File: config.mk
export PLATFORM = asap7
export DESIGN_NAME = pattern_serializer_fsm_flat
export DESIGN_NICKNAME = d
export VERILOG_FILES = /design/src/rtl/pattern_serializer_fsm_pkg.sv /design/src/rtl/pattern_serializer_fsm_if.sv /design/src/rtl/pattern_serializer_fsm.sv /design/src/flat_wrapper.sv
export SDC_FILE = /design/constraint.sdc
export NUM_CORES = 1
export LEC_CHECK = 0
export BUFFER_PORTS_ARGS = -buffer_cell BUFx2_ASAP7_75t_R
export CAP_MARGIN = 20
export CORE_UTILIZATION = 35
export CORNER = BC
export DETAILED_ROUTE_END_ITERATION = 8
export PLACE_DENSITY = 0.6
export SLEW_MARGIN = 40
export SYNTH_ARGS = -nofsm -noshare
export SYNTH_HDL_FRONTEND = slang
export SYNTH_SLANG_ARGS = --single-unit
export TNS_END_PERCENT = 50
File: constraint.sdc
# times in ps, capacitances in fF
create_clock -name clk -period 174 [get_ports clk]
set_input_delay 17.4 -clock clk [delete_from_list [all_inputs] [get_ports clk]]
set_output_delay 17.4 -clock clk [all_outputs]
set_load 1 [all_outputs]
File: src/rtl/pattern_serializer_fsm_pkg.sv
// Shared definitions for the pattern serializer.
//   - State codes for the IDLE/SEND/DONE controller (2-bit; code 3 is illegal).
//   - Default widths for the pattern, the length field and the repeat field.
//   - norm_len(): maps a requested length onto the number of bits actually sent.
package pattern_serializer_fsm_pkg;

    localparam int DEF_WIDTH = 8;
    localparam int DEF_LEN_W = 4;
    localparam int DEF_REP_W = 4;

    typedef logic [1:0] state_t;

    localparam state_t IDLE = 2'd0;
    localparam state_t SEND = 2'd1;
    localparam state_t DONE = 2'd2;

    // A length of 0, or anything longer than the pattern register, means
    // "send the whole register".
    function automatic int norm_len(input int len, input int width);
        if ((len == 0) || (len > width)) begin
            return width;
        end
        return len;
    endfunction

endpackage

File: src/rtl/pattern_serializer_fsm_if.sv
// Load-side bus of the pattern serializer.
//   load_valid  : master -> slave, load request
//   load_ready  : slave -> master, serializer is idle and can take a pattern
//   load_data   : master -> slave, pattern word (bit [len-1] goes out first)
//   load_len    : master -> slave, bits per frame (0 or > WIDTH means WIDTH)
//   load_reps   : master -> slave, extra repetitions of the frame
// master = the agent supplying patterns, slave = the serializer.
interface pattern_serializer_fsm_if
    import pattern_serializer_fsm_pkg::*;
#(
    parameter int WIDTH = DEF_WIDTH,
    parameter int LEN_W = DEF_LEN_W,
    parameter int REP_W = DEF_REP_W
) ();

    logic             load_valid;
    logic             load_ready;
    logic [WIDTH-1:0] load_data;
    logic [LEN_W-1:0] load_len;
    logic [REP_W-1:0] load_reps;

    modport master (
        output load_valid,
        output load_data,
        output load_len,
        output load_reps,
        input  load_ready
    );

    modport slave (
        input  load_valid,
        input  load_data,
        input  load_len,
        input  load_reps,
        output load_ready
    );

endinterface

File: src/rtl/pattern_serializer_fsm.sv
// Serial pattern transmitter. Takes a parallel pattern over the load bus and
// shifts it out MSB-first (bit [len-1] first) on x, repeating the frame
// load_reps extra times back-to-back with no gap cycle.
// Ports:
//   clk          : rising-edge clock
//   reset        : asynchronous active-high reset
//   ld           : load bus (slave side), see pattern_serializer_fsm_if
//   hold         : stalls transmission while high in SEND (no bit lost)
//   x            : serial data bit (registered)
//   x_valid      : x carries a new bit this cycle (registered)
//   frame_start  : first bit of each repetition (registered)
//   done         : one-cycle pulse together with the final bit (state decode)
module pattern_serializer_fsm
    import pattern_serializer_fsm_pkg::*;
#(
    parameter int WIDTH = DEF_WIDTH,
    parameter int LEN_W = DEF_LEN_W,
    parameter int REP_W = DEF_REP_W
) (
    input  logic                      clk,
    input  logic                      reset,
    pattern_serializer_fsm_if.slave   ld,
    input  logic                      hold,
    output logic                      x,
    output logic                      x_valid,
    output logic                      frame_start,
    output logic                      done
);

    // bit_idx and len share the LEN_W-bit field, so it must be able to hold WIDTH.
    if ((2 ** LEN_W) <= WIDTH) begin : g_bad_len_w
        $error("LEN_W too small to hold WIDTH");
    end

    localparam logic [LEN_W-1:0] LEN_ONE = LEN_W'(1);
    localparam logic [REP_W-1:0] REP_ONE = REP_W'(1);

    state_t           state_q, state_d;
    logic [WIDTH-1:0] pat_q, pat_d;
    logic [LEN_W-1:0] len_q, len_d;
    logic [LEN_W-1:0] bit_idx_q, bit_idx_d;
    logic [REP_W-1:0] rep_cnt_q, rep_cnt_d;
    logic             x_q, x_d;
    logic             x_valid_q, x_valid_d;
    logic             frame_start_q, frame_start_d;

    logic [LEN_W-1:0] len_norm;
    logic [WIDTH-1:0] pat_shift;
    logic             last_bit;

    assign len_norm  = LEN_W'(norm_len(int'(ld.load_len), WIDTH));
    // Shift instead of a variable bit-select so the index width never matters.
    assign pat_shift = pat_q >> bit_idx_q;
    // Final bit of the final repetition is being emitted on this edge.
    assign last_bit  = (bit_idx_q == '0) && (rep_cnt_q == '0);

    // ------------------------------------------------------------------
    // State register
    // ------------------------------------------------------------------
    always_ff @(posedge clk or posedge reset) begin
        if (reset) begin
            state_q <= IDLE;
        end else begin
            state_q <= state_d;
        end
    end

    // ------------------------------------------------------------------
    // Next-state logic
    // ------------------------------------------------------------------
    always_comb begin
        state_d = state_q;
        case (state_q)
            IDLE: begin
                if (ld.load_valid) begin
                    state_d = SEND;
                end
            end
            SEND: begin
                if (!hold && last_bit) begin
                    state_d = DONE;
                end
            end
            DONE: begin
                state_d = IDLE;
            end
            default: begin
                state_d = IDLE;
            end
        endcase
    end

    // ------------------------------------------------------------------
    // Datapath next values
    // ------------------------------------------------------------------
    always_comb begin
        pat_d         = pat_q;
        len_d         = len_q;
        bit_idx_d     = bit_idx_q;
        rep_cnt_d     = rep_cnt_q;
        x_d           = x_q;
        x_valid_d     = x_valid_q;
        frame_start_d = frame_start_q;

        case (state_q)
            IDLE: begin
                x_d           = 1'b0;
                x_valid_d     = 1'b0;
                frame_start_d = 1'b0;
                if (ld.load_valid) begin
                    pat_d     = ld.load_data;
                    len_d     = len_norm;
                    rep_cnt_d = ld.load_reps;
                    bit_idx_d = len_norm - LEN_ONE;
                end
            end
            SEND: begin
                if (hold) begin
                    // Stall: x keeps its last value, counters are frozen.
                    x_valid_d     = 1'b0;
                    frame_start_d = 1'b0;
                end else begin
                    x_d           = pat_shift[0];
                    x_valid_d     = 1'b1;
                    frame_start_d = (bit_idx_q == (len_q - LEN_ONE));
                    if (bit_idx_q != '0) begin
                        bit_idx_d = bit_idx_q - LEN_ONE;
                    end else if (rep_cnt_q != '0) begin
                        // Wrap straight into the next repetition, no gap cycle.
                        rep_cnt_d = rep_cnt_q - REP_ONE;
                        bit_idx_d = len_q - LEN_ONE;
                    end
                end
            end
            DONE: begin
                x_d           = 1'b0;
                x_valid_d     = 1'b0;
                frame_start_d = 1'b0;
            end
            default: begin
                x_d           = 1'b0;
                x_valid_d     = 1'b0;
                frame_start_d = 1'b0;
            end
        endcase
    end

    // ------------------------------------------------------------------
    // Datapath registers
    // ------------------------------------------------------------------
    always_ff @(posedge clk or posedge reset) begin
        if (reset) begin
            pat_q         <= '0;
            len_q         <= '0;
            bit_idx_q     <= '0;
            rep_cnt_q     <= '0;
            x_q           <= 1'b0;
            x_valid_q     <= 1'b0;
            frame_start_q <= 1'b0;
        end else begin
            pat_q         <= pat_d;
            len_q         <= len_d;
            bit_idx_q     <= bit_idx_d;
            rep_cnt_q     <= rep_cnt_d;
            x_q           <= x_d;
            x_valid_q     <= x_valid_d;
            frame_start_q <= frame_start_d;
        end
    end

    // ------------------------------------------------------------------
    // Outputs
    // ------------------------------------------------------------------
    assign ld.load_ready = (state_q == IDLE);
    assign done          = (state_q == DONE);
    assign x             = x_q;
    assign x_valid       = x_valid_q;
    assign frame_start   = frame_start_q;

endmodule

File: src/flat_wrapper.sv
// flat-port wrapper written by rule: the top's interface ports become plain ports
module pattern_serializer_fsm_flat import pattern_serializer_fsm_pkg::*;
#(
    parameter int WIDTH = DEF_WIDTH,
    parameter int LEN_W = DEF_LEN_W,
    parameter int REP_W = DEF_REP_W
)
  (clk, reset, hold, x, x_valid, frame_start, done, ld_load_valid, ld_load_data, ld_load_len, ld_load_reps, ld_load_ready);
  pattern_serializer_fsm_if #(.WIDTH(WIDTH), .LEN_W(LEN_W), .REP_W(REP_W)) ld_i ();
  input  logic clk;
  input  logic reset;
  input  logic hold;
  output logic x;
  output logic x_valid;
  output logic frame_start;
  output logic done;
  input wire logic [$bits(ld_i.load_valid)-1:0] ld_load_valid;
  input wire logic [$bits(ld_i.load_data)-1:0] ld_load_data;
  input wire logic [$bits(ld_i.load_len)-1:0] ld_load_len;
  input wire logic [$bits(ld_i.load_reps)-1:0] ld_load_reps;
  output wire logic [$bits(ld_i.load_ready)-1:0] ld_load_ready;
  assign ld_i.load_valid = ld_load_valid;
  assign ld_i.load_data = ld_load_data;
  assign ld_i.load_len = ld_load_len;
  assign ld_i.load_reps = ld_load_reps;
  assign ld_load_ready = ld_i.load_ready;
  pattern_serializer_fsm #(.WIDTH(WIDTH), .LEN_W(LEN_W), .REP_W(REP_W)) u_core (.clk(clk), .reset(reset), .ld(ld_i), .hold(hold), .x(x), .x_valid(x_valid), .frame_start(frame_start), .done(done));
endmodule
# Yosys cells after proc, flatten, opt, wreduce, memory -nomap -nowiden
# Index checks and enable logic that the tools add are counted.
[word_totals]
output_inout_bits = 5
in_bits = 20
rom_bits = 0
word_cells = 60
memories = 0
ram_bits = 0
regBits = 25
latchBits = 0
[op_classes]
mul = 0
n_eq_ne = 9
n_mux = 22
reduce_logical = 15
n_addsub = 4
n_lt_le_gt_ge = 1
n_shift = 1
div = 0
bitwise = 0
[ops]
columns = ["cell", "n"]
rows = [
  ["4-bit two-way mux", 10],
  ["4-bit case mux with 2 select lines", 2],
  ["4-bit by 1-bit subtractor with 4-bit output, second input constant", 4],
  ["4-bit zero test", 3],
  ["4-bit nonzero test", 2],
  ["8-bit by 4-bit right shift with 1-bit output", 1],
  ["1-bit two-way mux", 7],
  ["2-bit != test, second input constant", 3],
  ["5-bit AND reduction", 1],
  ["4-bit == test", 1],
  ["4-bit > comparator, second input constant", 1],
  ["2-bit two-way mux", 2],
  ["2-bit by 1-bit != test with 1-bit output, second input constant", 2],
  ["2-bit case mux with 2 select lines", 1],
  ["2-bit AND reduction", 2],
  ["4-bit AND reduction", 1],
  ["3-bit by 1-bit != test with 1-bit output, second input constant", 1],
  ["2-bit by 1-bit == test with 1-bit output, second input constant", 1],
  ["2-bit == test, second input constant", 1],
  ["1-bit logical AND", 2],
  ["2-bit zero test", 1],
  ["2-bit nonzero test", 1],
  ["1-bit zero test", 1],
  ["1-bit logical OR", 1],
]

# Logic depth before layout (Yosys ltp)
# Gate-level depths: netlist of run 1.
[depth]
depth_word = 7
depth_mapped = 7
depth_no_buf = 5

# Worst setup path after synthesis of run 1
# OpenSTA, ideal clock, no wires.
[synth_timing]
path_kind = "reg-to-reg"
from = "register u_core.bit_idx_q[0]"
to = "register u_core.bit_idx_q[1]"
arrival_ps = 174.9
period_less_slack_ps = 180.1
setup_ps = 5.2
slack_ps = -6.1
stages_incl_launch_ff = 6
t_required_ps = 168.8
path_buffers = 0
cell_sequence = "DFFASRHQNx1 > AND4x2 > AND4x2 > NOR2x2 > OA211x2 > AO21x2"
[synth_via]
elab_chain_len = 4
elab_cells_between_ends = 7
classes_between = "1 x add/sub; 1 x eq/ne; 3 x mux; 2 x reduce/logical"
[synth_rtl]
columns = ["element", "line", "text"]
rows = [
  ["from (decl)", "pattern_serializer_fsm.sv:41", "logic [LEN_W-1:0] bit_idx_q, bit_idx_d;"],
  ["from (signal assigned)", "pattern_serializer_fsm.sv:163", "bit_idx_q <= bit_idx_d;"],
  ["4-bit by 1-bit subtractor with 4-bit output or 4-bit nonzero test (tied branches)", "pattern_serializer_fsm.sv:127, pattern_serializer_fsm.sv:126", ""],
  ["4-bit two-way mux", "pattern_serializer_fsm.sv:126", "if (bit_idx_q != '0) begin"],
  ["4-bit two-way mux", "pattern_serializer_fsm.sv:118", "if (hold) begin"],
  ["4-bit case mux with 2 select lines", "pattern_serializer_fsm.sv:105", "case (state_q)"],
]
# Parallel ways exist; a longest one is shown, timed or not. The select of a mux whose other input is x is not followed.
# A chain may end at the register's enable or synchronous reset.

# Final worst setup path of run 1
# Ends and elaborated chain as after synthesis.

==> run summary, run 1 <==
The flow ran to the end, and the final reports show no timing, DRC or antenna violations. The total wire length after detailed routing came out at 412 µm. The most used flip-flop cell after synthesis is DFFASRHQNx1_ASAP7_75t_R.

The final number of max-transition violations is 0. The cell taking the most area after synthesis is DFFASRHQNx1_ASAP7_75t_R. The number of hold violations in the final report is 0. In the routed layout, each cell is associated on average with a via count of 5.73. The footprint of the flip-flops and latches is 9.48 µm². The normalized max-slew margin is 0.817. The power density over cell area came out at 42500 nW/µm². The final RePlAce weighted congestion is 0.524. The final-layout worst hold slack came out at 1.70 ps.

After legalization and detailed placement, the total HPWL measured 313 µm. The clock edge transition at the registers on the reported setup and hold paths came out at 34 ps. The multi-input combinational cell area is 11.2 µm².

The routed via count is 1702. Setup repair after global routing left no endpoint under its margin. TritonCTS created 3 clock buffers. The worst hold path begins at ld_load_data[2]. The depth of the CTS H-tree came out at 1. The first-pass iteration count of the detailed router is 2. The number of inserted filler cells in the final layout is 353. The net count reported at finish is 260. Synthesis inferred 25 register bits.

The vertical die dimension came out at 10.0 µm. In this run the horizontal extent of the chip is 10.0 µm. Relative to the synthesized area, the layout overhead comes to 30.5%.

The pre-CTS setup slack is 4.19 ps. The yosys synthesis warning count is 1. In the synthesized netlist the async set-or-reset flop fraction comes to 1.00. The total negative slack for setup checks is 0 ps.

The leftover overflow at the end of global routing came out at 0. The number of global-route vias before repair is 1646. For this run, the total global-route usage over all layers was measured as 0.0534. For this run, the register share of the synthesized area comes to 0.423. The overall power is 1.24 mW. STA classifies the critical path startpoint as a register. The worst setup path is captured at a register.

The startpoint of the worst register-to-register path is u_core.bit_idx_q[0]$_DFFE_PP0P_. After synthesis, the cell types taking the most area are DFFASRHQNx1_ASAP7_75t_R (42%), OA21x2_ASAP7_75t_R (5.9%), NAND2x1_ASAP7_75t_R (5.1%). The highest attainable clock frequency came out at 5.87 GHz.

Sorting the synthesized cells by how often they occur yields DFFASRHQNx1_ASAP7_75t_R (25), INVx1_ASAP7_75t_R (20), NAND2x1_ASAP7_75t_R (13), OA21x2_ASAP7_75t_R (13), AO21x1_ASAP7_75t_R (11). The post-layout worst setup margin came out at 3.71 ps. Entering global routing, the biggest net connects 26 pins.

The worst path required time is 211 ps. The unique cell type count in the Yosys netlist is 28. The setup skew after layout came out at 3.75 ps. The area after detailed placement is 27.5 µm². The static power due to leakage is 15.7 nW. The clock sink count came out at 25. The core region is 62.2 µm². The cell area after synthesis is 22.4 µm².

The startpoint-to-endpoint class of the critical path is reg -> reg. The wire length of the first global-routing pass came out at 684 µm. In this run the worst hold path is classified as in -> reg.

The part of the cycle the worst path needs came out at 0.979. After clock tree synthesis, the repair step resized 0 gates. The insertion delay to the later sink of the worst-skew pair came out at 38 ps. The count of buffers inserted at the top-level ports is 24.

The effective utilization at floorplan is 0.360. The routed length per instance is 1.39 µm. The maximum count of clock buffers along a single path is 2.

25 I/O pins were placed. The number of DRC markers in iteration 0 is 8. The arrival time at the worst endpoint is 207 ps.

The clock period minus worst slack is 170 ps. The synthesized area divided by synthesized cell count is 0.137 µm². The synthesized netlist cell count came out at 163.

TritonCTS built the clock tree. The cell with the most instances after synthesis is DFFASRHQNx1_ASAP7_75t_R. Once detail routing completed, the nets flagged for antenna violations numbered 0. The proportion of layout cells with a drive suffix above 1 came out at 0.431. The post-route cell area came out at 29.2 µm².

After detailed routing, the M4 layer carries 28 µm of wire. The critical path launch point is u_core.bit_idx_q[0]$_DFFE_PP0P_. The highest ir drop seen on vdd is 6.98 mV. The area fraction of the dominant cell type after synthesis came out at 0.423. After detailed routing, the number of remaining DRC violations is 0. The highest fanout seen on the critical path came out at 5.

The number of rows created at floorplan came out at 29. After detailed routing, the wire length on M2 is 175 µm. At the pin with the least slew margin, the transition time is 58.5 ps. The M3 layer wire length in the routed design is 192 µm.

The number of antenna diodes in the final layout is 0. The full die area is 99.9 µm². The max-capacitance violation count came out at 0.

The root buffer cell chosen for the clock tree is BUFx2_ASAP7_75t_R. The total of endpoints with negative setup slack in the final report came out at 0.
[timing repair]
| action | in CTS | in global routing |
|---|---|---|
| hold endpoints to repair | 38 | 1 |
| setup buffers | 3 | 1 |
| hold buffers | 13 | 1 |
| setup endpoints to repair | 1 | 1 |
[critical path: stages (launching register included)]
cell and delay, ps:
DFFASRHQNx1_ASAP7_75t_R 48, AND4x2_ASAP7_75t_R 33, AND4x2_ASAP7_75t_R 31, NOR2x2_ASAP7_75t_R 11, OA211x2_ASAP7_75t_R 28, AO21x2_ASAP7_75t_R 18
[layout make-up]
| type | count | area share |
|---|---|---|
| Timing Repair Buffer | 56 | 0.153 |
| Tap cell | 58 | 0.0579 |
| Inverter | 21 | 0.0334 |
| Sequential cell | 25 | 0.325 |
| Clock buffer | 3 | 0.00749 |
| Multi-Input combinational cell | 108 | 0.383 |
| Tie cell | 25 | 0.0374 |
| Clock inverter | 1 | 0.00300 |
[routing by layer]
layer	share of wire	global-route usage	vias to the layer above
M7	0	0	-
M6	0	0	0
M5	0.036	0.0184	0
M4	0.068	0.0127	16
M3	0.47	0.105	61
M2	0.42	0.124	943
M1	-	-	682
[sequential cells by signal, summed over array words and instances, names as in the netlist]
register            flops
u_core.pat_q            8
u_core.bit_idx_q        4
u_core.len_q            4
u_core.rep_cnt_q        4
u_core.state_q          2
u_core.frame_start      1
u_core.x                1
u_core.x_valid          1
[through the flow]
stage               instances   util
global route              297  0.470
detailed placement        275  0.442
finish                    297  0.470
global placement          275  0.442
CTS                       295  0.466
floorplan                 187      -
[power breakdown]
part	internal, mW	leakage [nW]	switching [mW]
clock network	0.0279	0.196	0.0719
registers	0.342	2.92	0.0574
logic	0.428	12.6	0.313
total	0.798	15.7	0.442
[path summary, 6_finish.rpt]
check,end,slack [ps],depth (start not counted)
hold / removal,u_core.pat_q[2]$_DFFE_PP0P_,2,3
setup reg to reg,u_core.bit_idx_q[1]$_DFFE_PP0P_,4,5
hold reg to reg,u_core.len_q[3]$_DFFE_PP0P_,44,1
max in group asynchronous,u_core.len_q[2]$_DFFE_PP0P_,150,4
min in group asynchronous,u_core.pat_q[7]$_DFFE_PP0P_,5,4
setup / recovery,u_core.bit_idx_q[1]$_DFFE_PP0P_,4,5
[layout by cell type (no fill, tap or decap), types with 4 or more instances in the layout]
cell,n
NAND2x1_ASAP7_75t_R,13
AND3x1_ASAP7_75t_R,10
OA21x2_ASAP7_75t_R,13
XNOR2x2_ASAP7_75t_R,6
OA211x2_ASAP7_75t_R,7
AOI21x1_ASAP7_75t_R,4
OAI21x1_ASAP7_75t_R,7
OR2x2_ASAP7_75t_R,5
AO21x1_ASAP7_75t_R,11
TIEHIx1_ASAP7_75t_R,25
INVx1_ASAP7_75t_R,20
BUFx2_ASAP7_75t_R,41
AND2x2_ASAP7_75t_R,4
BUFx3_ASAP7_75t_R,16
OR3x1_ASAP7_75t_R,8
DFFASRHQNx1_ASAP7_75t_R,25
AND4x1_ASAP7_75t_R,4
AND4x2_ASAP7_75t_R,4
[logic make-up after synthesis]
group,after synthesis,share of synthesized area
other cells,1,0.00195
xor+xnor,7,0.0502
flops,25,0.423
simple gates,53,0.221
compound gates,48,0.229
buf+inv,29,0.0743
No activity file was read; power rests on OpenSTA's default activity.
==> inputs of run 2 (changes only) <==
Settings changed: CELL_PAD_IN_SITES_DETAIL_PLACEMENT set to 1, CELL_PAD_IN_SITES_GLOBAL_PLACEMENT set to 2, CORE_UTILIZATION 35 to 34, PLACE_DENSITY 0.6 to 0.8.
==> run summary, run 2 (same netlist as run 1, synthesis figures left out) <==
The run finished with clean final reports. The M3 layer wire length in the routed design came out at 226 µm (+18%). The total of endpoints with negative setup slack in the final report is 0 (unchanged).

The total negative slack for setup checks came to 0 ps (unchanged). The final number of max-transition violations was 0 (unchanged). The maximum count of clock buffers along a single path came to 2 (unchanged). The TritonCTS clock tree is done. The worst-case register-to-register setup slack is 4 ps (about the same). The startpoint of the worst register-to-register path is u_core.bit_idx_q[3]$_DFFE_PP0P_. The highest fanout seen on the critical path is 5 (unchanged). The power density over cell area was 42400 nW/µm² (-0.13%). The routed length per instance came out at 1.49 µm (+7.5%).

The area added between synthesis and finish came to 30.4% (about the same). The mean number of vias per cell came out at 5.69 (-0.65%). The path with the worst hold slack has its endpoint at u_core.rep_cnt_q[3]$_DFFE_PP0P_. The worst hold path begins at ld_load_reps[3]. STA classifies the critical path startpoint as a register. The setup path with the least slack is of type reg -> reg. The part of the cycle the worst path needs came out at 0.975 (-0.00388). The final RePlAce weighted congestion is 0.519 (-0.94%). The number of rows created at floorplan came out at 29 (unchanged). The number of buffers created by CTS is 3 (unchanged). The max-capacitance violation count came out at 0 (unchanged).

The die span in x is 10.1 µm (+1.2%). The number of DRC markers in iteration 0 was 25 (+17). The wire length of the first global-routing pass came out at 746 µm (+9.1%).

Setup repair after global routing could not meet its margin everywhere. The detailed-routed wire length on M4 came out at 29 µm (+3.6%). STA classifies the critical path endpoint as a register. The insertion delay to the later sink of the worst-skew pair is 38 ps (about the same). The number of buffer and inverter stages on the critical path is 0 (unchanged). The worst path required time is 211 ps (about the same). The number of global-route vias before repair was 1737 (+5.5%). The net count reported at finish was 260 (unchanged). The maximum number of pins on one net before global-route repair is 17 (-35%). The total wire length after detailed routing came out at 443 µm (+7.5%).

The effective utilization at floorplan was 0.355 (-0.00483). The most frequent standard cell in the layout excluding fill and tap cells is BUFx2_ASAP7_75t_R. The full die area came to 102 µm² (+2.4%). The DRC violation count after routing came out at 0 (unchanged). The highest attainable clock frequency came out at 5.90 GHz (+0.40%). The M2 layer wirelength in the final routing is 176 µm (+0.57%). The static power due to leakage came out at 15.6 nW (-0.40%).

The first-pass iteration count of the detailed router was 4 (+2). The overall power is 1.24 mW (-0.17%). The worst register-to-register path ends at u_core.bit_idx_q[1]$_DFFE_PP0P_. The highest ir drop seen on vdd is 8.51 mV (+22%). The number of instances on the worst hold path came out at 3 (unchanged). The normalized max-slew margin is 0.753 (-0.0643). The count of buffers inserted at the top-level ports is 24 (unchanged). In this run the worst hold path is classified as in -> reg. The routed via count is 1691 (-0.65%).

The vertical die dimension came to 10.1 µm (+1.2%). The antenna violation net count after detailed routing is 0 (unchanged). The sum of net half-perimeters after detailed placement came out at 358 µm (+14%). The global router's overall resource usage came out at 0.0559 (+0.00253). The number of inserted filler cells in the final layout is 444 (+26%). The slowest stage of the critical path belongs to the cell DFFASRHQNx1_ASAP7_75t_R. The placeable core region is 63.0 µm² (+1.4%). The maximum single-stage delay on the critical path came out at 48 ps (about the same). The clock period minus worst slack is 170 ps (-0.675 ps).

Traced cell by cell, the critical path runs through AND4x2 > AND4x2 > NOR2x2 > OA211x2 > AO21x2. The most numerous cell on the critical path is AND4x2_ASAP7_75t_R. The slew at the pin with the worst max-slew slack is 79.1 ps (+20.6 ps). The arrival time at the worst endpoint is 207 ps (about the same). The logic depth of the worst register-to-register path is 5 (unchanged). The leftover overflow at the end of global routing came out at 0 (unchanged). u_core.pat_q holds more flip-flops than any other register. The diode insertion count for antenna repair is 0 (unchanged).

The flip-flop count of the largest register after layout was 8 (unchanged). The I/O pin count is 25 (unchanged). The proportion of layout cells with a drive suffix above 1 came out at 0.435 (+0.00418).

The number of hold violations in the final report is 0 (unchanged). The cell class contributing the biggest share of worst-path delay is simple AND/OR/NAND/NOR gates. The top cell types in the final layout, fill and taps aside, are BUFx2_ASAP7_75t_R (43), DFFASRHQNx1_ASAP7_75t_R (25), TIEHIx1_ASAP7_75t_R (25). The clock sink count is 25 (unchanged).

The clock edge transition at the registers on the reported setup and hold paths was 34 ps (about the same). The CTS root buffer is BUFx2_ASAP7_75t_R. The setup skew after layout is 3.55 ps (-0.200 ps).

The depth of the CTS H-tree came to 1 (unchanged).
run 2: cell types whose count changed in the layout (fill, tap and decap cells not counted):
cell / previous run / this run
AND3x1_ASAP7_75t_R: 10 / 9
BUFx3_ASAP7_75t_R: 16 / 14
AND3x2_ASAP7_75t_R: 0 / 1
BUFx2_ASAP7_75t_R: 41 / 43
run 2: tightest hold or removal path: cells and delay by family:
family          cells  cell delay, ps
compound gates      1              15
buf+inv             2              22
run 2: area by class of cell:
class / instances / area, µm² / share of cell area
flip-flops and latches: 25 / 9.48 / 0.325
tie cells: 25 / 1.09 / 0.0375
multi-input cells: 108 / 11.2 / 0.384
repair buffers: 56 / 4.43 / 0.152
clock inverters: 1 / 0.0875 / 0.00300
clock buffers: 3 / 0.219 / 0.00749
inverters: 21 / 0.977 / 0.0335
well taps: 58 / 1.69 / 0.0579
run 2: worst max-delay path by stage:
| stage | to | slack (ps) | depth (start not counted) | from |
|---|---|---|---|---|
| after floorplan | u_core.bit_idx_q[1]$_DFFE_PP0P_ | -2 | 5 | u_core.bit_idx_q[0]$_DFFE_PP0P_ |
| after global placement | u_core.pat_q[3]$_DFFE_PP0P_ | 7 | 4 | u_core.state_q[1]$_DFFE_PP0P_ |
| after detailed placement | u_core.rep_cnt_q[1]$_DFFE_PP0P_ | 6 | 5 | u_core.state_q[0]$_DFFE_PP0P_ |
| after CTS | u_core.bit_idx_q[2]$_DFFE_PP0P_ | 0.9 | 6 | u_core.state_q[0]$_DFFE_PP0P_ |
| after global routing | u_core.bit_idx_q[1]$_DFFE_PP0P_ | -0.2 | 5 | u_core.bit_idx_q[2]$_DFFE_PP0P_ |
| final | u_core.bit_idx_q[1]$_DFFE_PP0P_ | 4 | 5 | u_core.bit_idx_q[3]$_DFFE_PP0P_ |
run 2: metrics by stage:
stage	utilization	cell area, µm²	instances	worst slack, ps	hold slack (ps)
2_1_floorplan	-	23.4	187	-2.31	20.7
3_3_place_gp	0.437	27.6	276	7.26	33.8
3_5_place_dp	0.437	27.6	276	5.95	33.8
4_1_cts	0.457	28.8	293	0.927	0.487
5_1_grt	0.463	29.2	297	-0.151	0.337
6_report	0.463	29.2	297	4.39	1.33
run 2: power by group:
| part | internal [mW] | switching [mW] |
|---|---|---|
| sequential | 0.342 | 0.0619 |
| combinational | 0.420 | 0.315 |
| clock | 0.0279 | 0.0711 |
run 2: timing repair:
| item | 4_1_cts | 5_1_grt |
|---|---|---|
| hold endpoints to repair | 25 | 3 |
| hold buffers | 13 | 3 |
| endpoints found under the setup margin | 0 | 10 |
| setup buffers | 0 | 1 |
| gates resized for setup | 0 | 1 |
run 2: per-layer routing:
layer  global-route usage  share of wire  up-vias
M2                  0.117           0.40      937
M6                      0              0        0
M4                 0.0170          0.065       13
M1                      -              -      682
M7                      0              0        -
M5                 0.0114          0.025        0
M3                  0.124           0.51       59
==> inputs of run 3 (changes only) <==
Settings changed: ABC_AREA set to 1, CORE_UTILIZATION 34 to 35, PLACE_DENSITY 0.8 to 0.81.
==> run summary, run 3 <==
The sequential power share came out at 0.258 (-0.069). The net count reported at finish is 282 (+8.5%). The clock edge transition at the registers on the reported setup and hold paths is 36 ps (+2 ps). The class of the tightest hold or removal check is in -> reg. The part of the cycle the worst path needs came to 0.973 (-0.00217). The slew at the pin with the worst max-slew slack is 57.0 ps (-22.1 ps).

The final number of max-transition violations came to 0 (unchanged). The post-placement cell count came out at 298 (+8.0%). The leftover overflow at the end of global routing came to 0 (unchanged). The I/O pin count came out at 25 (unchanged). The highest fanout seen on the critical path is 4 (-1). The insertion delay to the later sink of the worst-skew pair is 40 ps (+2 ps). The total wire length after detailed routing came to 439 µm (-0.90%). The highest ir drop seen on vdd came to 9.41 mV (+11%). The final RePlAce weighted congestion came out at 0.507 (-2.2%). The sum of net half-perimeters after detailed placement was 346 µm (-3.3%). The sequential cell area fraction in the yosys report was 0.390 (-0.0333). Summed over all instances, the cell type with the most area after synthesis is DFFASRHQNx1_ASAP7_75t_R.

The maximum number of pins on one net before global-route repair is 26 (+9). The vertical die dimension is 10.3 µm (+2.1%). The clock sink count came out at 25 (unchanged). Traced cell by cell, the critical path runs through INVx2 > AND2x6 > NAND3x1 > INVx1 > OAI21x1 > OAI21x1. The global router's overall resource usage is 0.0546 (-0.00134).

The number of buffers created by CTS is 3 (unchanged). The normalized max-slew margin came out at 0.822 (+0.0690). The clock network fraction of total power came out at 0.061 (-0.019). The number of hold violations in the final report was 0 (unchanged).

The worst path required time came out at 210 ps (about the same). The flip-flop count of the largest register after layout came out at 8 (unchanged). The commonest cells after synthesis are DFFASRHQNx1_ASAP7_75t_R (25), OAI21x1_ASAP7_75t_R (24), INVx1_ASAP7_75t_R (21). The depth of the CTS H-tree is 1 (unchanged). The diode insertion count for antenna repair came out at 0 (unchanged).

The setup skew after layout came out at 4.63 ps (+1.08 ps). The final-layout worst hold slack was 1.83 ps (+0.500 ps). The unique cell type count in the Yosys netlist is 24 (-14%). The highest attainable clock frequency is 5.91 GHz (+0.22%). The arrival time at the worst endpoint came out at 205 ps (about the same). More flip-flops sit in one register than any other, and that register is u_core.pat_q. The static power due to leakage is 16.4 nW (+5.3%).

The combinational group share of total power is 0.681 (+0.088). The worst setup path is launched from a register. Counting stages on the worst path, the most repeated cell is OAI21x1_ASAP7_75t_R.

Leaving out fill and tap cells, the most frequent cells in the layout are BUFx2_ASAP7_75t_R (45), DFFASRHQNx1_ASAP7_75t_R (25), TIEHIx1_ASAP7_75t_R (25). The number of inserted filler cells in the final layout came to 464 (+4.5%). The CTS root buffer is BUFx2_ASAP7_75t_R. The DRC violation count after routing came out at 0 (unchanged).

The routed via count is 1701 (+0.59%). The net switching share of the total power is 0.448 (+0.0862). The maximum single-stage delay on the critical path came out at 53 ps (+5 ps). Setup repair after global routing could not meet its margin everywhere.

The register bit total from synthesis is 25 (unchanged). The wire length of the first global-routing pass is 752 µm (+0.80%). The cell with the biggest individual delay on the critical path is DFFASRHQNx1_ASAP7_75t_R. The number of global-route vias before repair came out at 1672 (-3.7%).

The worst setup path is captured at a register. The die span in x is 10.3 µm (+2.1%). The synthesized area divided by synthesized cell count is 0.136 µm² (-0.61%). The switching component of the power is 748 µW (+67%). The power density over cell area is 52100 nW/µm² (+23%).

The number of rows created at floorplan was 30 (+3.4%). The total of endpoints with negative setup slack in the final report was 0 (unchanged). The full die area came out at 107 µm² (+4.3%). The area fraction of the dominant cell type after synthesis is 0.390 (-0.0333). The routed length per instance came out at 1.37 µm (-8.3%). The cell with the most instances after synthesis is DFFASRHQNx1_ASAP7_75t_R. The design internal power came to 921 µW (+17%). The antenna violation net count after detailed routing is 0 (unchanged). The count of buffers inserted at the top-level ports is 24 (unchanged).

The effective utilization at floorplan came out at 0.363 (+0.00772). Among all flip-flop cells after synthesis, the most frequent one is DFFASRHQNx1_ASAP7_75t_R. The post-route cell area came out at 32.0 µm² (+9.6%).

The cell area after synthesis came out at 24.3 µm² (+8.5%). The first-pass iteration count of the detailed router came out at 3 (-1). TritonCTS built the clock tree. Leaving out fill and tap cells, the most frequent cell in the layout is BUFx2_ASAP7_75t_R. The yosys synthesis warning count was 1 (unchanged). The placeable core region is 66.9 µm² (+6.2%). The mean number of vias per cell is 5.30 (-6.9%). Yosys attributes the largest share of cell area to DFFASRHQNx1_ASAP7_75t_R (39%), OAI21x1_ASAP7_75t_R (12%), NAND2x1_ASAP7_75t_R (7.2%). The number of standard cells in the layout, taps in and fillers out came out at 321 (+8.1%). By startpoint and endpoint, the worst setup path is classified as reg -> reg. The share of synthesized flip-flops with an asynchronous set or reset came to 1.00 (unchanged). The maximum count of clock buffers along a single path is 2 (unchanged). The area after detailed placement is 29.9 µm² (+8.6%). The flow ran to the end, and the final reports show no timing, DRC or antenna violations. The area added between synthesis and finish is 31.8%. The max-capacitance violation count came to 0 (unchanged). The synthesized netlist cell count is 178 (+9.2%). The proportion of layout cells with a drive suffix above 1 is 0.375 (-0.0597). The number of DRC markers in iteration 0 was 34 (+36%).

The clock period minus worst slack is 169 ps (-0.378 ps).
run 3: cell count changes in the layout (fill, tap and decap cells not counted), moves of 6 or more:
cell                 previous run  this run
NOR2x1_ASAP7_75t_R              3        19
OA211x2_ASAP7_75t_R             7         0
XOR2x2_ASAP7_75t_R              1         8
NAND2x2_ASAP7_75t_R             0         6
OAI21x1_ASAP7_75t_R             7        24
OR3x1_ASAP7_75t_R               8         1
run 3: critical path: cells and delay by family (launching register included):
kind / cells / cell delay [ps]
AOI/OAI and AO/OA: 2 / 27
and+or+nand+nor: 2 / 46
DFF: 1 / 53
buffers and inverters: 2 / 38
run 3: what timing repair did:
item                       in CTS  in global routing
setup buffers                   0                  1
hold endpoints to repair       33                  1
setup endpoints to repair       0                  8
resized for setup               0                  4
hold buffers                   17                  1
run 3: path summary, 6_finish.rpt:
kind,startpoint,to,slack (ps),cells past startpoint
worst max-delay path,u_core.state_q[0]$_DFFE_PP0P_,u_core.rep_cnt_q[1]$_DFFE_PP0P_,5,6
worst min-delay path,ld_load_len[3],u_core.len_q[2]$_DFFE_PP0P_,2,3
worst max register to register,u_core.state_q[0]$_DFFE_PP0P_,u_core.rep_cnt_q[1]$_DFFE_PP0P_,5,6
worst min register to register,u_core.x$_DFFE_PP0P_,u_core.x$_DFFE_PP0P_,51,3
max in group asynchronous,reset,u_core.rep_cnt_q[3]$_DFFE_PP0P_,149,4
min in group asynchronous,reset,u_core.pat_q[5]$_DFFE_PP0P_,6,4
run 3: stage by stage:
stage               power [mW]  setup WS, ps   util  setup TNS (ps)
floorplan                 1.35          3.35      -               0
global placement          1.52          7.27  0.447               0
detailed placement        1.53          6.04  0.447               0
CTS                       1.63         0.926  0.470               0
global route              1.74        -0.923  0.478           -1.95
finish                    1.67          4.76  0.478               0
run 3: per-layer routing:
layer	vias to the layer above	track usage	wire [µm]
M7	-	0	0
M2	936	0.123	194
M5	0	0.0249	19
M3	41	0.107	208
M1	710	-	-
M6	0	0	0
M4	14	0.0101	17
run 3: cell families (layout without fill, tap and decap cells):
group,after synthesis,count (layout),share of synthesized area
simple gates,59,59,0.241
compound gates,56,56,0.244
buf+inv,28,87,0.0636
flops,25,25,0.390
xor+xnor,9,9,0.0594
other cells,1,25,0.00180
run 3: layout make-up:
cell class | instances | area, µm² | area share
Tie cell | 25 | 1.09 | 0.0342
Clock inverter | 1 | 0.0875 | 0.00273
Multi-Input combinational cell | 124 | 13.5 | 0.421
Tap cell | 60 | 1.75 | 0.0547
Clock buffer | 3 | 0.219 | 0.00683
Inverter | 24 | 1.18 | 0.0369
Sequential cell | 25 | 9.48 | 0.296
Timing Repair Buffer | 59 | 4.72 | 0.148
run 3: power groups by stage:
stage / clock, mW / combinational, mW / sequential (mW)
4_1_cts: 0.102 / 1.10 / 0.432
3_3_place_gp: 0 / 1.08 / 0.438
5_1_grt: 0.108 / 1.19 / 0.438
3_5_place_dp: 0 / 1.09 / 0.439
2_1_floorplan: 0 / 0.910 / 0.441
6_report: 0.102 / 1.14 / 0.431
